The PDK used here is IHP SG13G2 with a modified .lib file: the timing, capacitance and power values were changed, while the .lef, .gds and wire RC files are unchanged. All results below are for the modified .lib, and differ from what the original PDK gives.

`config.mk`:
```
export PLATFORM = ihp-sg13g2
export DESIGN_NAME = rst_seq_ctrl
export DESIGN_NICKNAME = d
export VERILOG_FILES = /design/src/rtl/rst_seq_ctrl.sv
export SDC_FILE = /design/constraint.sdc
export NUM_CORES = 1
export LEC_CHECK = 0
export BUFFER_PORTS_ARGS = -buffer_cell sg13g2_buf_2
export CORE_ASPECT_RATIO = 1.25
export CORE_MARGIN = 30
export CORE_UTILIZATION = 55
export CTS_BUF_LIST = sg13g2_buf_8
export DETAILED_ROUTE_END_ITERATION = 12
export GPL_ROUTABILITY_DRIVEN = 0
export LIB_FILES = /design/modified/sg13g2_stdcell_typ_1p20V_25C.lib
export PLACE_DENSITY_LB_ADDON = 0.2
export SYNTH_ARGS = -nofsm -noshare
export SYNTH_HDL_FRONTEND = slang
export SYNTH_SLANG_ARGS = --single-unit
```
`constraint.sdc`:
```
create_clock -name clk_i -period 1.4 [get_ports clk_i]
set_input_delay 0.21 -clock clk_i [delete_from_list [all_inputs] [get_ports clk_i]]
set_output_delay 0.21 -clock clk_i [all_outputs]
set_load 0.02 [all_outputs]
```
`src/rtl/rst_seq_ctrl.sv`:
```
// rst_seq_ctrl: board-clock reset sequencer.
// Merges PLL lock, the debounced reset button and a software reset pulse into one
// fault term, then releases NumDomains active-low resets one at a time in index
// order after a fault-free hold period.
// Optional feature: define RST_SEQ_CAUSE_EN to record the cause of the last reset
// entry on cause_o. Without it, cause_o is tied low and cause_clr_i is ignored.
module rst_seq_ctrl #(
    parameter int NumDomains     = 3,
    parameter int HoldCycles     = 255,
    parameter int StepCycles     = 16,
    parameter int DebounceCycles = 1000
) (
    input  logic                  clk_i,
    input  logic                  rst_i,
    input  logic                  pll_locked_i,
    input  logic                  rst_btn_i,
    input  logic                  sw_rst_req_i,
    output logic [NumDomains-1:0] rst_no,
    output logic                  all_released_o,
    output logic [3:0]            cause_o,
    input  logic                  cause_clr_i
);

    // One counter width serves the hold, step and debounce counters.
    localparam int MaxHoldStep = (HoldCycles > StepCycles) ? HoldCycles : StepCycles;
    localparam int MaxCycles   = (MaxHoldStep > DebounceCycles) ? MaxHoldStep : DebounceCycles;
    localparam int CntW        = $clog2(MaxCycles + 1);
    localparam int IdxW        = (NumDomains > 1) ? $clog2(NumDomains) : 1;

    localparam logic [CntW-1:0] HoldLast = CntW'(HoldCycles - 1);
    localparam logic [CntW-1:0] StepLast = CntW'(StepCycles - 1);
    localparam logic [CntW-1:0] DbLast   = CntW'(DebounceCycles - 1);
    localparam logic [IdxW-1:0] LastIdx  = IdxW'(NumDomains - 1);

    typedef enum logic [1:0] {
        StHold    = 2'd0,
        StRelease = 2'd1,
        StRun     = 2'd2
    } state_t;

    logic                  r_pllMeta;
    logic                  r_pllSync;
    logic                  r_btnMeta;
    logic                  r_btnSync;
    logic                  r_btnStable;
    logic [CntW-1:0]       r_dbCnt;
    state_t                r_state;
    logic [CntW-1:0]       r_cnt;
    logic [IdxW-1:0]       r_idx;
    logic [NumDomains-1:0] r_rstN;
    logic                  r_allReleased;

    state_t                w_nextState;
    logic [CntW-1:0]       w_nextCnt;
    logic [IdxW-1:0]       w_nextIdx;
    logic [NumDomains-1:0] w_nextRstN;
    logic                  w_nextAll;
    logic                  w_causeLoad;
    logic                  w_fault;

    // Two-flop synchronisers for the asynchronous PLL lock and button inputs.
    always_ff @(posedge clk_i or posedge rst_i) begin
        if (rst_i) begin
            r_pllMeta <= 1'b0;
            r_pllSync <= 1'b0;
            r_btnMeta <= 1'b0;
            r_btnSync <= 1'b0;
        end else begin
            r_pllMeta <= pll_locked_i;
            r_pllSync <= r_pllMeta;
            r_btnMeta <= rst_btn_i;
            r_btnSync <= r_btnMeta;
        end
    end

    // Button debounce: a new synced level is accepted only after it persists DebounceCycles cycles.
    always_ff @(posedge clk_i or posedge rst_i) begin
        if (rst_i) begin
            r_dbCnt     <= '0;
            r_btnStable <= 1'b0;
        end else if (r_btnSync != r_btnStable) begin
            if (r_dbCnt == DbLast) begin
                r_btnStable <= r_btnSync;
                r_dbCnt     <= '0;
            end else begin
                r_dbCnt <= r_dbCnt + CntW'(1);
            end
        end else begin
            r_dbCnt <= '0;
        end
    end

    assign w_fault = ~r_pllSync | r_btnStable | sw_rst_req_i;

    // Sequencer state, counters and the registered reset outputs.
    always_ff @(posedge clk_i or posedge rst_i) begin
        if (rst_i) begin
            r_state       <= StHold;
            r_cnt         <= '0;
            r_idx         <= '0;
            r_rstN        <= '0;
            r_allReleased <= 1'b0;
        end else begin
            r_state       <= w_nextState;
            r_cnt         <= w_nextCnt;
            r_idx         <= w_nextIdx;
            r_rstN        <= w_nextRstN;
            r_allReleased <= w_nextAll;
        end
    end

    // Next-state logic: a fault always wins over a release due in the same cycle.
    always_comb begin
        w_nextState = r_state;
        w_nextCnt   = r_cnt;
        w_nextIdx   = r_idx;
        w_nextRstN  = r_rstN;
        w_nextAll   = r_allReleased;
        w_causeLoad = 1'b0;
        case (r_state)
            StHold: begin
                w_nextRstN = '0;
                w_nextAll  = 1'b0;
                if (w_fault) begin
                    w_nextCnt = '0;
                end else if (r_cnt == HoldLast) begin
                    w_nextState = StRelease;
                    w_nextCnt   = '0;
                    w_nextIdx   = '0;
                end else begin
                    w_nextCnt = r_cnt + CntW'(1);
                end
            end
            StRelease: begin
                if (w_fault) begin
                    w_nextState = StHold;
                    w_nextCnt   = '0;
                    w_nextIdx   = '0;
                    w_nextRstN  = '0;
                    w_nextAll   = 1'b0;
                    w_causeLoad = 1'b1;
                end else if (r_cnt == StepLast) begin
                    w_nextRstN[r_idx] = 1'b1;
                    w_nextCnt         = '0;
                    if (r_idx == LastIdx) begin
                        w_nextState = StRun;
                        w_nextAll   = 1'b1;
                    end else begin
                        w_nextIdx = r_idx + IdxW'(1);
                    end
                end else begin
                    w_nextCnt = r_cnt + CntW'(1);
                end
            end
            StRun: begin
                if (w_fault) begin
                    w_nextState = StHold;
                    w_nextCnt   = '0;
                    w_nextIdx   = '0;
                    w_nextRstN  = '0;
                    w_nextAll   = 1'b0;
                    w_causeLoad = 1'b1;
                end else begin
                    w_nextRstN = '1;
                    w_nextAll  = 1'b1;
                end
            end
            default: begin
                w_nextState = StHold;
                w_nextCnt   = '0;
                w_nextIdx   = '0;
                w_nextRstN  = '0;
                w_nextAll   = 1'b0;
            end
        endcase
    end

    assign rst_no         = r_rstN;
    assign all_released_o = r_allReleased;

`ifdef RST_SEQ_CAUSE_EN
    logic [3:0] r_cause;

    // Cause capture: a new reset entry overrides a same-cycle clear.
    always_ff @(posedge clk_i or posedge rst_i) begin
        if (rst_i) begin
            r_cause <= 4'b0001;
        end else if (w_causeLoad) begin
            r_cause <= {sw_rst_req_i, ~r_pllSync, r_btnStable, 1'b0};
        end else if (cause_clr_i) begin
            r_cause <= 4'b0000;
        end
    end

    assign cause_o = r_cause;
`else
    logic w_unused;

    assign cause_o  = 4'b0000;
    assign w_unused = &{1'b0, cause_clr_i, w_causeLoad};
`endif

endmodule
```
`ihp-sg13g2_excerpts/config.mk`:
```
# Some lines of ihp-sg13g2/config.mk
# The design's config.mk overrides what is set with ?=.
export DONT_USE_CELLS += \
sg13g2_lgcp_1 \
sg13g2_sighold \
sg13g2_slgcp_1 \
sg13g2_dfrbp_2
export IO_PLACER_V ?= Metal2
export IO_PLACER_H ?= Metal3
export MIN_ROUTING_LAYER    ?= Metal2
export MAX_ROUTING_LAYER    ?= Metal5
```
`ihp-sg13g2_excerpts/tech.lef`:
```
# Some lines of ihp-sg13g2/lef/sg13g2_tech.lef
LAYER Metal1
  TYPE ROUTING ;
  DIRECTION HORIZONTAL ;
  PITCH 0.42 ;
  WIDTH 0.16 ;
END Metal1
LAYER Metal2
  TYPE ROUTING ;
  DIRECTION VERTICAL ;
  PITCH 0.48 ;
  WIDTH 0.20 ;
END Metal2
LAYER Metal3
  TYPE ROUTING ;
  DIRECTION HORIZONTAL ;
  PITCH 0.42 ;
  WIDTH 0.20 ;
END Metal3
LAYER Metal4
  TYPE ROUTING ;
  DIRECTION VERTICAL ;
  PITCH 0.48 ;
  WIDTH 0.20 ;
END Metal4
LAYER Metal5
  TYPE ROUTING ;
  DIRECTION HORIZONTAL ;
  PITCH 0.42 ;
  WIDTH 0.20 ;
END Metal5
# Some lines of ihp-sg13g2/lef/sg13g2_stdcell.lef
SITE CoreSite
  CLASS CORE ;
  SIZE 0.48 BY 3.78 ;
END CoreSite
```
`ihp-sg13g2_excerpts/setRC.tcl`:
```
# Some lines of ihp-sg13g2/setRC.tcl
# kohm/um and pF/um, for estimates until the routed wires are extracted.
set_layer_rc -layer Metal2 -resistance 2.53519E-03 -capacitance 1.69121E-04
set_layer_rc -layer Metal3 -resistance 1.54329E-03 -capacitance 1.82832E-04
set_layer_rc -layer Metal4 -resistance 6.31424E-04 -capacitance 1.66454E-04
set_layer_rc -layer Metal5 -resistance 6.84051E-04 -capacitance 8.57431E-05
set_wire_rc -signal -resistance 2.07259E-03 -capacitance 1.73072E-04
set_wire_rc -clock -resistance 2.48603E-03 -capacitance 1.44812E-04
```
`ihp-sg13g2_excerpts/modified/cells.lib`:
```
/* modified .lib: these are not the original PDK's values */
/* Excerpt of the modified library that the flow read. It holds, for a selection of cell families,
   the type with the most total area after synthesis of run 1. Some cells of the worst setup path
   after synthesis of run 1 are included. Some of that path's arcs have their delay table, with only
   the index points near the path's slews and loads. Of an arc's conditions, only those that set its
   delay on the path are kept. Further tables are examples, with their first few index points only.
   Everything else is left out. */
/* /design/modified/sg13g2_stdcell_typ_1p20V_25C.lib (modified) */
library (sg13g2_stdcell_typ_1p20V_25C) {
  delay_model : table_lookup;
  capacitive_load_unit (1,pf);
  leakage_power_unit : "1pW";
  time_unit : "1ns";
  voltage_unit : "1V";
  nom_voltage : 1.2;
  power_lut_template (POWER_7x7ds1) {
    variable_1 : input_transition_time;
    variable_2 : total_output_net_capacitance;
  }
  lu_table_template (TIMING_DELAY_7x7ds1) {
    variable_1 : input_net_transition;
    variable_2 : total_output_net_capacitance;
  }
  power_lut_template (passive_POWER_7x1ds1) {
    variable_1 : input_transition_time;
  }
  cell (sg13g2_a21o_1) {
    area : 12.7008;
    pin (X) {
      direction : "output";
      function : "((A1*A2)+B1)";
      timing () {
        related_pin : "A2";
        timing_sense : positive_unate;
        timing_type : combinational;
        when : "!B1";
        cell_fall (TIMING_DELAY_7x7ds1) {
          index_1 ("0.0186, 0.0966");
          index_2 ("0.001, 0.0234, 0.039");
          values ( \
            "0.0985419, 0.161732, 0.197189", \
            "0.129168, 0.193003, 0.228399" \
          );
        }
      }
    }
    pin (A1) {
      direction : "input";
      capacitance : 0.00236429;
    }
    pin (A2) {
      direction : "input";
      capacitance : 0.00244239;
    }
    pin (B1) {
      direction : "input";
      capacitance : 0.00228952;
    }
  }
  cell (sg13g2_a21oi_1) {
    area : 9.072;
    cell_leakage_power : 151.11;
    pin (Y) {
      direction : "output";
      function : "!((A1*A2)+B1)";
    }
    pin (A1) {
      direction : "input";
      capacitance : 0.00262211;
    }
    pin (A2) {
      direction : "input";
      capacitance : 0.00265306;
    }
    pin (B1) {
      direction : "input";
      capacitance : 0.00250411;
    }
  }
  cell (sg13g2_and2_1) {
    area : 9.072;
    cell_leakage_power : 265.587;
    pin (X) {
      direction : "output";
      function : "(A*B)";
      timing () {
        related_pin : "A";
        timing_sense : positive_unate;
        timing_type : combinational;
        cell_rise (TIMING_DELAY_7x7ds1) {
          index_1 ("0.0186, 0.0966");
          index_2 ("0.001, 0.0234, 0.039");
          values ( \
            "0.0510491, 0.104013, 0.137664", \
            "0.0758351, 0.129549, 0.163141" \
          );
        }
      }
    }
    pin (A) {
      direction : "input";
      capacitance : 0.00294937;
    }
    pin (B) {
      direction : "input";
      capacitance : 0.0029419;
    }
  }
  cell (sg13g2_buf_1) {
    area : 7.2576;
    cell_leakage_power : 221.737;
    pin (X) {
      direction : "output";
      function : "A";
    }
    pin (A) {
      direction : "input";
      capacitance : 0.00262553;
    }
  }
  cell (sg13g2_buf_4) {
    area : 14.5152;
    pin (X) {
      direction : "output";
      function : "A";
      timing () {
        related_pin : "A";
        timing_sense : positive_unate;
        timing_type : combinational;
        cell_rise (TIMING_DELAY_7x7ds1) {
          index_1 ("0.0186, 0.0966");
          index_2 ("0.001, 0.0936");
          values ( \
            "0.0573988, 0.118642", \
            "0.0911752, 0.153377" \
          );
        }
      }
    }
    pin (A) {
      direction : "input";
      capacitance : 0.00429449;
    }
  }
  cell (sg13g2_dfrbpq_1) {
    area : 48.9888;
    cell_leakage_power : 770.879;
    pin (Q) {
      direction : "output";
      function : "IQ";
      timing () {
        related_pin : "CLK";
        timing_sense : non_unate;
        timing_type : rising_edge;
        cell_rise (TIMING_DELAY_7x7ds1) {
          index_1 ("0.0186, 0.0966, 0.174");
          index_2 ("0.001, 0.0234, 0.039");
          values ( \
            "0.129739, 0.183891, 0.219844", \
            "0.160923, 0.215553, 0.251601", \
            "0.182228, 0.236757, 0.272797" \
          );
        }
      }
    }
    pin (CLK) {
      direction : "input";
      capacitance : 0.00324053;
      internal_power () {
        rise_power (passive_POWER_7x1ds1) {
          index_1 ("0.0186, 0.0966");
          values ( \
            "0.0117096, 0.0113001" \
          );
        }
      }
    }
    pin (D) {
      direction : "input";
      capacitance : 0.00166096;
    }
    pin (RESET_B) {
      direction : "input";
      capacitance : 0.00595139;
    }
    ff (IQ,IQN) {
      clear : "RESET_B'";
      clocked_on : "CLK";
      next_state : "D";
    }
  }
  cell (sg13g2_inv_1) {
    area : 5.4432;
    cell_leakage_power : 104.585;
    pin (Y) {
      direction : "output";
      function : "!(A)";
      timing () {
        related_pin : "A";
        timing_sense : negative_unate;
        timing_type : combinational;
        cell_rise (TIMING_DELAY_7x7ds1) {
          index_1 ("0.0186, 0.0966");
          index_2 ("0.001, 0.0234, 0.039");
          values ( \
            "0.0222099, 0.0916887, 0.138388", \
            "0.0430201, 0.137569, 0.186129" \
          );
        }
      }
    }
    pin (A) {
      direction : "input";
      capacitance : 0.00367034;
    }
  }
  cell (sg13g2_mux2_1) {
    area : 18.144;
    cell_leakage_power : 288.217;
    pin (X) {
      direction : "output";
      function : "(!S*A0)+(S*A1)";
      timing () {
        related_pin : "A0";
        timing_sense : positive_unate;
        timing_type : combinational;
        cell_rise (TIMING_DELAY_7x7ds1) {
          index_1 ("0.0186, 0.0966");
          index_2 ("0.001, 0.0234, 0.039");
          values ( \
            "0.0567666, 0.107509, 0.139404", \
            "0.0822841, 0.133266, 0.16523" \
          );
        }
      }
    }
    pin (A0) {
      direction : "input";
      capacitance : 0.00244688;
    }
    pin (A1) {
      direction : "input";
      capacitance : 0.00253846;
    }
    pin (S) {
      direction : "input";
      capacitance : 0.00444427;
    }
  }
  cell (sg13g2_nand2_1) {
    area : 7.2576;
    cell_leakage_power : 126.743;
    pin (Y) {
      direction : "output";
      function : "!(A*B)";
    }
    pin (A) {
      direction : "input";
      capacitance : 0.00256848;
    }
    pin (B) {
      direction : "input";
      capacitance : 0.00265053;
    }
  }
  cell (sg13g2_nand4_1) {
    area : 10.8864;
    pin (Y) {
      direction : "output";
      function : "!(A*B*C*D)";
      timing () {
        related_pin : "D";
        timing_sense : negative_unate;
        timing_type : combinational;
        cell_fall (TIMING_DELAY_7x7ds1) {
          index_1 ("0.0186, 0.0966");
          index_2 ("0.001, 0.0234");
          values ( \
            "0.0862746, 0.271326", \
            "0.113146, 0.301584" \
          );
        }
      }
    }
    pin (A) {
      direction : "input";
      capacitance : 0.00255522;
    }
    pin (B) {
      direction : "input";
      capacitance : 0.0026792;
    }
    pin (C) {
      direction : "input";
      capacitance : 0.00269587;
    }
    pin (D) {
      direction : "input";
      capacitance : 0.00266941;
    }
  }
  cell (sg13g2_nor2_1) {
    area : 7.2576;
    cell_leakage_power : 172.481;
    pin (Y) {
      direction : "output";
      function : "!(A+B)";
      internal_power () {
        related_pin : "B";
        rise_power (POWER_7x7ds1) {
          index_1 ("0.0186, 0.0966");
          index_2 ("0.001, 0.0234, 0.039");
          values ( \
            "0.00422965, 0.00502076, 0.00502551", \
            "0.00407169, 0.00454115, 0.0046084" \
          );
        }
      }
    }
    pin (A) {
      direction : "input";
      capacitance : 0.00367922;
    }
    pin (B) {
      direction : "input";
      capacitance : 0.00353206;
    }
  }
  cell (sg13g2_nor4_2) {
    area : 21.7728;
    pin (Y) {
      direction : "output";
      function : "!(A+B+C+D)";
      timing () {
        related_pin : "A";
        timing_sense : negative_unate;
        timing_type : combinational;
        cell_rise (TIMING_DELAY_7x7ds1) {
          index_1 ("0.174, 0.3294, 0.6408");
          index_2 ("0.001, 0.0468");
          values ( \
            "0.104254, 0.293525", \
            "0.119637, 0.316862", \
            "0.13752, 0.356083" \
          );
        }
      }
    }
    pin (A) {
      direction : "input";
      capacitance : 0.00696824;
    }
    pin (B) {
      direction : "input";
      capacitance : 0.00691776;
    }
    pin (C) {
      direction : "input";
      capacitance : 0.00686319;
    }
    pin (D) {
      direction : "input";
      capacitance : 0.0066961;
    }
  }
  cell (sg13g2_o21ai_1) {
    area : 9.072;
    cell_leakage_power : 279.874;
    pin (Y) {
      direction : "output";
      function : "!((A1+A2)*B1)";
      timing () {
        related_pin : "A1";
        timing_sense : negative_unate;
        timing_type : combinational;
        cell_fall (TIMING_DELAY_7x7ds1) {
          index_1 ("0.0186, 0.0966");
          index_2 ("0.001, 0.0234, 0.039");
          values ( \
            "0.0528307, 0.161178, 0.234949", \
            "0.0834619, 0.201273, 0.275578" \
          );
        }
      }
      internal_power () {
        related_pin : "B1";
        rise_power (POWER_7x7ds1) {
          index_1 ("0.0186, 0.0966");
          index_2 ("0.001, 0.0234, 0.039");
          values ( \
            "0.00264099, 0.00344187, 0.00342998", \
            "0.00240182, 0.0030738, 0.00313457" \
          );
        }
      }
    }
    pin (A1) {
      direction : "input";
      capacitance : 0.00394471;
    }
    pin (A2) {
      direction : "input";
      capacitance : 0.0039085;
    }
    pin (B1) {
      direction : "input";
      capacitance : 0.00375527;
    }
  }
  cell (sg13g2_or2_1) {
    area : 9.072;
    cell_leakage_power : 186.13;
    pin (X) {
      direction : "output";
      function : "(A+B)";
      timing () {
        related_pin : "B";
        timing_sense : positive_unate;
        timing_type : combinational;
        cell_rise (TIMING_DELAY_7x7ds1) {
          index_1 ("0.0186, 0.0966, 0.174");
          index_2 ("0.001, 0.0234");
          values ( \
            "0.0579317, 0.130776", \
            "0.0958647, 0.169483", \
            "0.11965, 0.194203" \
          );
        }
      }
    }
    pin (A) {
      direction : "input";
      capacitance : 0.00303656;
    }
    pin (B) {
      direction : "input";
      capacitance : 0.00282546;
    }
  }
  cell (sg13g2_tielo) {
    area : 7.2576;
    cell_leakage_power : 60.7404;
    pin (L_LO) {
      direction : "output";
      function : "0";
    }
  }
  cell (sg13g2_xnor2_1) {
    area : 14.5152;
    cell_leakage_power : 319.418;
    pin (Y) {
      direction : "output";
      function : "!(A^B)";
      timing () {
        related_pin : "A";
        timing_sense : non_unate;
        timing_type : combinational;
        cell_rise (TIMING_DELAY_7x7ds1) {
          index_1 ("0.0186, 0.0966");
          index_2 ("0.001, 0.0234");
          values ( \
            "0.0538521, 0.184551", \
            "0.0811184, 0.216397" \
          );
        }
      }
    }
    pin (A) {
      direction : "input";
      capacitance : 0.00584666;
    }
    pin (B) {
      direction : "input";
      capacitance : 0.00529184;
    }
  }
}
```
# results with the modified .lib
# Cells and area after synthesis of run 1, for the excerpt's cell types
# synth_cell_usage
cell_type	count	total_area_um2
dfrbpq_1	33	1616.6
nor2_1	23	166.9
o21ai_1	17	154.2
nand2_1	15	108.9
a21oi_1	9	81.6
nand4_1	7	76.2
xnor2_1	5	72.6
a21o_1	4	50.8
and2_1	4	36.3
mux2_1	2	36.3
inv_1	6	32.7
buf_1	4	29.0
or2_1	3	27.2
nor4_2	1	21.8
buf_4	1	14.5
tielo	1	7.3
types not in the excerpt (14)	36	400.9
all cells	171	2933.8

# Cell delays on the worst setup path before layout of run 1
# No wires, ideal clock.
# synth_path_start
path_type	register to register
launch_clk_at_ns	0.0000
# synth_arcs
cell_type	pins	edges	input_slew_ns	load_cap_pF	arc_delay_ns	out_arrival_ns
dfrbpq_1	CLK -> Q	rise -> rise	0.0000	0.0164	0.1594	0.1594
nand4_1	D -> Y	rise -> fall	0.0633	0.0141	0.2108	0.3703
nor4_2	A -> Y	fall -> rise	0.1990	0.0065	0.1296	0.5000
or2_1	B -> X	rise -> rise	0.0845	0.0045	0.1014	0.6014
buf_4	A -> X	rise -> rise	0.0344	0.0266	0.0812	0.6826
o21ai_1	A1 -> Y	rise -> fall	0.0356	0.0024	0.0664	0.7490
a21o_1	A2 -> X	fall -> fall	0.0416	0.0017	0.1095	0.8585
# synth_capture
arrival_ns	0.8585
required_time_ns	1.3013
setup_slack_ns	0.4428

# results with the modified .lib
==> impl_results.md, run 1 <==
* Top post-synthesis cells by area: dfrbpq_1, nor2_1, o21ai_1, nand2_1, a21oi_1
* IO buf count at 8
* Fin crit share at 82.8%
* Sum Neg Setup Slack at 0 ps
* Leakage at 0.165 uW
* Final hold violations at 0
* Clk Latency, worst-skew pair at 140 ps
* Synth Register Bits at 33
* Remaining DRCs at 0
* Largest net degree at the start of global routing at 9
* DR vias at 1,298
* Min cycle time layout at 1160 ps
* Fraction of layout cells with a size suffix above 1 at 10.4%
* Vias per cell at 6.43
* Crit path max fanout at 8
* Yosys top cell by area: dfrbpq_1
* 1st-iter DRT viols at 55
* Core ar. at 5140 um^2
* Cell count after placement at 186
* Clk pwr share at 37.7%
* CP cell instances: nand4_1, nor4_2, or2_1, o21ai_1, a21o_1
* Cells after Synth at 171
* Initial Util at 57.0%
* Fin util at 64.2%
* WP data arrival at 1200 ps
* DPL Wire Length at 3570 um
* Final Max Slew Viols at 0
* Int Pwr at 1950 uW
* Layout Nets at 203
* Cts repair resizes at 0
* Clock Tree Buf Depth at 2
* Logic pwr share at 2.6%
* Well Taps at 0
* CTS tree: built
* Reg power frac at 59.7%
* Mapped Avg Cell Area at 17.2 um^2
* Gr usage total at 3.87%
* Netlist Area Pre-Place at 2930 um^2
* Outcome: complete, no violations
* CP peak stage delay at 260 ps
* Root buf cell: buf_8
* Clk_skew at 1.48 ps
* P&R area growth vs syn at 12.5%
* Tightest Pin Transition at 263 ps
* Yosys cell types at 30
* Final ANT Viol Nets at 0
* Area share of the largest cell type after synthesis at 55.1%
* DRT Pass-1 Iters at 4
* Clock sink count at 33
* Max_slew headroom at 89.5%
* Main flop type after synthesis: dfrbpq_1
* Ys Warns at 1
* Critical path capture point type: flip-flop
* Vias in the first global route at 1,255
* Max Cap Viol at 0
* Antenna violations before repair at 0
* Die height at 142 um
* Sw Ratio at 15.3%
* Global-route wire length before repair at 7650 um
* Cts bufs inserted at 9
* Overall die area at 17,800 um^2
* Final Non-Filler Cells at 202
* RSZ-0062 raised after global routing: no
* Type of the worst setup path: flip-flop to flip-flop
* Setup violations, final at 0
* Worst vdd ir at 3.79 mV
* Pins over their fanout limit at 0
* Ports at 14
* P per Cell Area at 699 nW/um^2
* Postcts setup bufs at 0
* Hold Buf Count CTS at 0
* Cell Rows at 21
* Die width at 125 um
* NetSw at 352 uW
* Maximum level of the CTS H-tree at 3
* Antenna cells at 0
* Type of origin of the critical path: flip-flop
* Worst min path class: primary input to flip-flop
* FMAX at 0.862 GHz
* Wirelength per Cell at 22.9 um
* WL final at 4620 um
* GRT overflow at 0
* Reg clk slew, reported paths at 20 ps
* Sequential area share after synthesis at 55.1%
* Critical Path Slowest Stage Cell: nand4_1
* WP data required at 1440 ps
[synthesized netlist by cell type (5+ instances only)]
library cell and instances:
dfrbpq_1 33, inv_1 6, o21ai_1 17, a21oi_1 9, nand2b_1 5, nand4_1 7
nor2_1 23, xor2_1 5, nand2_1 15, xnor2_1 5, nand3_1 6
[flip-flops by register name (all words and copies together) (netlist names)]
name,flops
r_btnStable,1
r_state,2
r_btnMeta,1
r_btnSync,1
r_pllSync,1
all_released_o,1
r_dbCnt,10
rst_no,3
r_cnt,10
r_pllMeta,1
r_idx,2
[layer usage]
| metal | track usage (%) | vias to the layer above | routed length, um |
|---|---|---|---|
| Metal1 | - | 670 | - |
| Metal2 | 11.5 | 605 | 2960 |
| Metal3 | 4.87 | 23 | 1600 |
| Metal4 | 0 | 0 | 69 |
| Metal5 | 0 | - | 0 |
[power by group through the flow]
stage	clock network, uW	logic, uW	registers, uW
2_1_floorplan	0	46.7	1380
3_3_place_gp	0	57.3	1390
3_5_place_dp	0	58.5	1390
4_1_cts	879	59.0	1380
5_1_grt	915	65.5	1380
6_report	871	59.3	1380
[stage by stage]
step / power [uW] / hold slack [ps] / area [um^2] / setup slack [ps]
6_report: 2310 / 143 / 3300 / 240
5_1_grt: 2360 / 132 / 3300 / 150
4_1_cts: 2310 / 137 / 3300 / 232
3_5_place_dp: 1450 / 154 / 3050 / 235
3_3_place_gp: 1440 / 153 / 3050 / 268
2_1_floorplan: 1430 / 152 / 2960 / 312
[critical path: cells and delay by family (launching register included)]
kind / cells / cell delay (ps)
simple gates: 3 / 620
flops: 1 / 200
compound gates: 2 / 240
[final cells by class]
cell class	count	area (um^2)
Clock buffer	9	212
Clock inverter	7	38.1
Fill cell	260	1840
Inverter	6	32.7
Multi-Input combinational cell	124	1220
Sequential cell	33	1620
Tie cell	4	29.0
Timing Repair Buffer	19	156
[kinds of logic after synthesis]
group	synth area share [%]
xor+xnor	4.95
mux	1.24
buf+inv	3.22
compound gates	11.0
simple gates	24.2
other cells	0.247
flops	55.1
[worst paths after layout]
| kind | startpoint | slack, ps | cells past startpoint | to |
|---|---|---|---|---|
| hold / removal | pll_locked_i | 140 | 1 | r_pllMeta$_DFF_PP0_ |
| setup reg to reg | r_cnt[4]$_DFFE_PP0P_ | 240 | 5 | r_cnt[5]$_DFFE_PP0P_ |
| setup / recovery | r_cnt[4]$_DFFE_PP0P_ | 240 | 5 | r_cnt[5]$_DFFE_PP0P_ |
| hold reg to reg | r_pllMeta$_DFF_PP0_ | 160 | 0 | r_pllSync$_DFF_PP0_ |
| max in group asynchronous | rst_i | 680 | 4 | r_dbCnt[0]$_DFF_PP0_ |
| min in group asynchronous | rst_i | 400 | 2 | r_cnt[3]$_DFFE_PP0P_ |
[layout by cell type, fill, tap and decap left out, types with 3 or more instances in the layout]
cell type / instances
dfrbpq_1: 33
nor2_1: 23
o21ai_1: 17
nand2_1: 15
inv_1: 13
buf_2: 10
a21oi_1: 9
buf_8: 9
buf_1: 9
nand4_1: 7
nand3_1: 6
nand2b_1: 5
xnor2_1: 5
xor2_1: 5
and2_1: 4
a21o_1: 4
nor4_1: 4
tielo: 4
or2_1: 3
nor2b_1: 3
Power figures use the tool's default switching activity.
==> inputs of run 2 (changes only) <==
- CORE_UTILIZATION: 55 -> 54
- clock period: 1.4 -> 1 ns (I/O delays scaled with it)
# results with the modified .lib
==> run 2 against run 1 <==
Net effect:
- final area increased by 4.2%
- sequential share of layout area is 1.9 points lower
- global-route usage about the same
- via count rose by 0.23%
- die area is 1.0% higher
- maximum frequency increased by 21%
- combinational power rose by 50%
- sequential cell count did not move
- total power is 40% higher
- first-iteration DRC count decreased by 24%
==> impl_results.md, run 2 (synthesis gave the netlist of run 1 again) <==
* Cts bufs inserted at 9 (unchanged)
* Gr usage total at 3.89% (+0.023 points)
* Remaining DRCs at 0 (unchanged)
* DP Area at 3140 um^2 (+3.0%)
* Worst min path class: primary input to flip-flop
* Worst Path Buf+Inv at 2 (+2)
* 1st-iter DRT viols at 42 (-24%)
* Final hold violations at 0 (unchanged)
* Vias in the first global route at 1,344 (+7.1%)
* IO buf count at 8 (unchanged)
* FMAX at 1.04 GHz (+21%)
* P per Cell Area at 938 nW/um^2 (+34%)
* Overall die area at 17,900 um^2 (+1.0%)
* WL final at 4760 um (+3.0%)
* Critical Path Slowest Stage Cell: or2_1
* Most common cell after layout, fill and taps aside: dfrbpq_1
* Worst vdd ir at 12.9 mV (+240%)
* Antenna violations before repair at 0 (unchanged)
* Cell Rows at 21 (unchanged)
* CTS tree: built
* WP data arrival at 1000 ps (-200 ps)
* Setup violations, final at 0 (unchanged)
* Die height at 142 um (+0.53%)
* Core ar. at 5180 um^2 (+0.74%)
* Vias per cell at 6.00 (-6.7%)
* Clk Latency, worst-skew pair at 140 ps (about the same)
* Critical path capture point type: flip-flop
* Ports at 14 (unchanged)
* Crit path max fanout at 5 (-3)
* GRT overflow at 0 (unchanged)
* Leakage at 0.162 uW (-1.9%)
* Wirelength per Cell at 22.0 um (-4.1%)
* Max Cap Viol at 0 (unchanged)
* Type of the worst setup path: flip-flop to flip-flop
* Layout Nets at 218 (+7.4%)
* Tightest Pin Transition at 252 ps (-11.5 ps)
* Antenna cells at 0 (unchanged)
* Type of origin of the critical path: flip-flop
* Well Taps at 0 (unchanged)
* Worst Slack Setup Final at 39.3 ps (-201 ps)
* P&R area growth vs syn at 17.3%
* Clock sink count at 33 (unchanged)
* Initial Util at 56.6% (-0.42 points)
* Reg clk slew, reported paths at 20 ps (about the same)
* Pins over their fanout limit at 0 (unchanged)
* DPL Wire Length at 3570 um (+0.13%)
* Fraction of layout cells with a size suffix above 1 at 12.9% (+2.5 points)
* DRT Pass-1 Iters at 4 (unchanged)
* Final ANT Viol Nets at 0 (unchanged)
* Final design area excluding fillers at 3440 um^2 (+4.2%)
* Die width at 126 um (+0.48%)
* Sum Neg Setup Slack at 0 ps (unchanged)
* Fin crit share at 96.1% (+13 points)
* Setup WS pre-CTS at -1.11 ps (-237 ps)
* WP data required at 1040 ps (-400 ps)
* Final Max Slew Viols at 0 (unchanged)
* Outcome: complete, no violations
* CP peak stage delay at 170 ps (-90 ps)
* Max_slew headroom at 90.0% (+0.46 points)
* Maximum level of the CTS H-tree at 3 (unchanged)
* Min cycle time layout at 961 ps (-199 ps)
* CP cell instances: nand4_1, buf_2, nor4_2, or2_1, buf_1, nor3_1, a21o_1
* Root buf cell: buf_8
* Overall Power at 3230 uW (+40%)
* Most frequent cells in the layout: dfrbpq_1, nor2_1, buf_1, o21ai_1, nand2_1
* RSZ-0062 raised after global routing: yes
* Global-route wire length before repair at 7670 um (+0.29%)
* Clock Tree Buf Depth at 2 (unchanged)
* Clk_skew at 3.60 ps (+2.12 ps)
* Largest net degree at the start of global routing at 9 (unchanged)
* Hold Buf Count CTS at 0 (unchanged)
* DR vias at 1,301 (+0.23%)
* Crit-path leading delay family: simple AND/OR/NAND/NOR gates
-- run 2: worst register-to-register path, stage delays in order (launching register included) --
cell and delay [ps]:
dfrbpq_2 160, nand4_1 140, buf_2 100, nor4_2 80
or2_1 170, buf_1 90, nor3_1 30, a21o_1 100
-- run 2: cell type report --
cell class | count | area (um^2)
clock inverters | 7 | 38.1
fillers | 260 | 1740
flip-flops and latches | 33 | 1620
clock buffers | 9 | 212
inverters | 6 | 34.5
multi-input cells | 124 | 1230
tie cells | 4 | 29.0
repair buffers | 34 | 276
-- run 2: final timing paths --
check                                          start                    to  slack (ps)  depth (start not counted)
worst min register to register   r_pllMeta$_DFF_PP0_   r_pllSync$_DFF_PP0_         160                          0
max in group asynchronous                      rst_i  r_cnt[9]$_DFFE_PP0P_         490                          3
worst max register to register  r_cnt[6]$_DFFE_PP0P_  r_cnt[5]$_DFFE_PP0P_          40                          7
worst min-delay path                    pll_locked_i   r_pllMeta$_DFF_PP0_          80                          1
worst max-delay path            r_cnt[6]$_DFFE_PP0P_  r_cnt[5]$_DFFE_PP0P_          40                          7
min in group asynchronous                      rst_i   r_pllMeta$_DFF_PP0_         250                          2
-- run 2: repair_timing --
action	in CTS	in global routing
hold endpoints to repair	0	0
setup buffers	0	3
setup endpoints to repair	1	7
pin swaps	2	7
gates resized for setup	1	5
-- run 2: power breakdown --
group          switching (uW)  internal, uW  total [uW]
combinational            51.7          37.2        88.9
sequential               13.3          1920        1930
clock                     421           787        1210
total                     486          2740        3230
-- run 2: layer usage --
layer / track usage (%) / share of wire [%] / wire length [um] / up-vias
Metal1: - / - / - / 704
Metal2: 10.1 / 55 / 2620 / 554
Metal3: 5.83 / 40 / 1890 / 41
Metal4: 0.210 / 5.4 / 258 / 2
Metal5: 0 / 0.021 / 1 / -
-- run 2: metrics by stage --
step / instances / hold slack [ps] / utilization [%]
after floorplan: 174 / 152 / -
after global placement: 198 / 155 / 60.6
after detailed placement: 198 / 155 / 60.6
after CTS: 214 / 72.8 / 65.5
after global routing: 217 / 66.5 / 66.4
final: 217 / 82.7 / 66.4
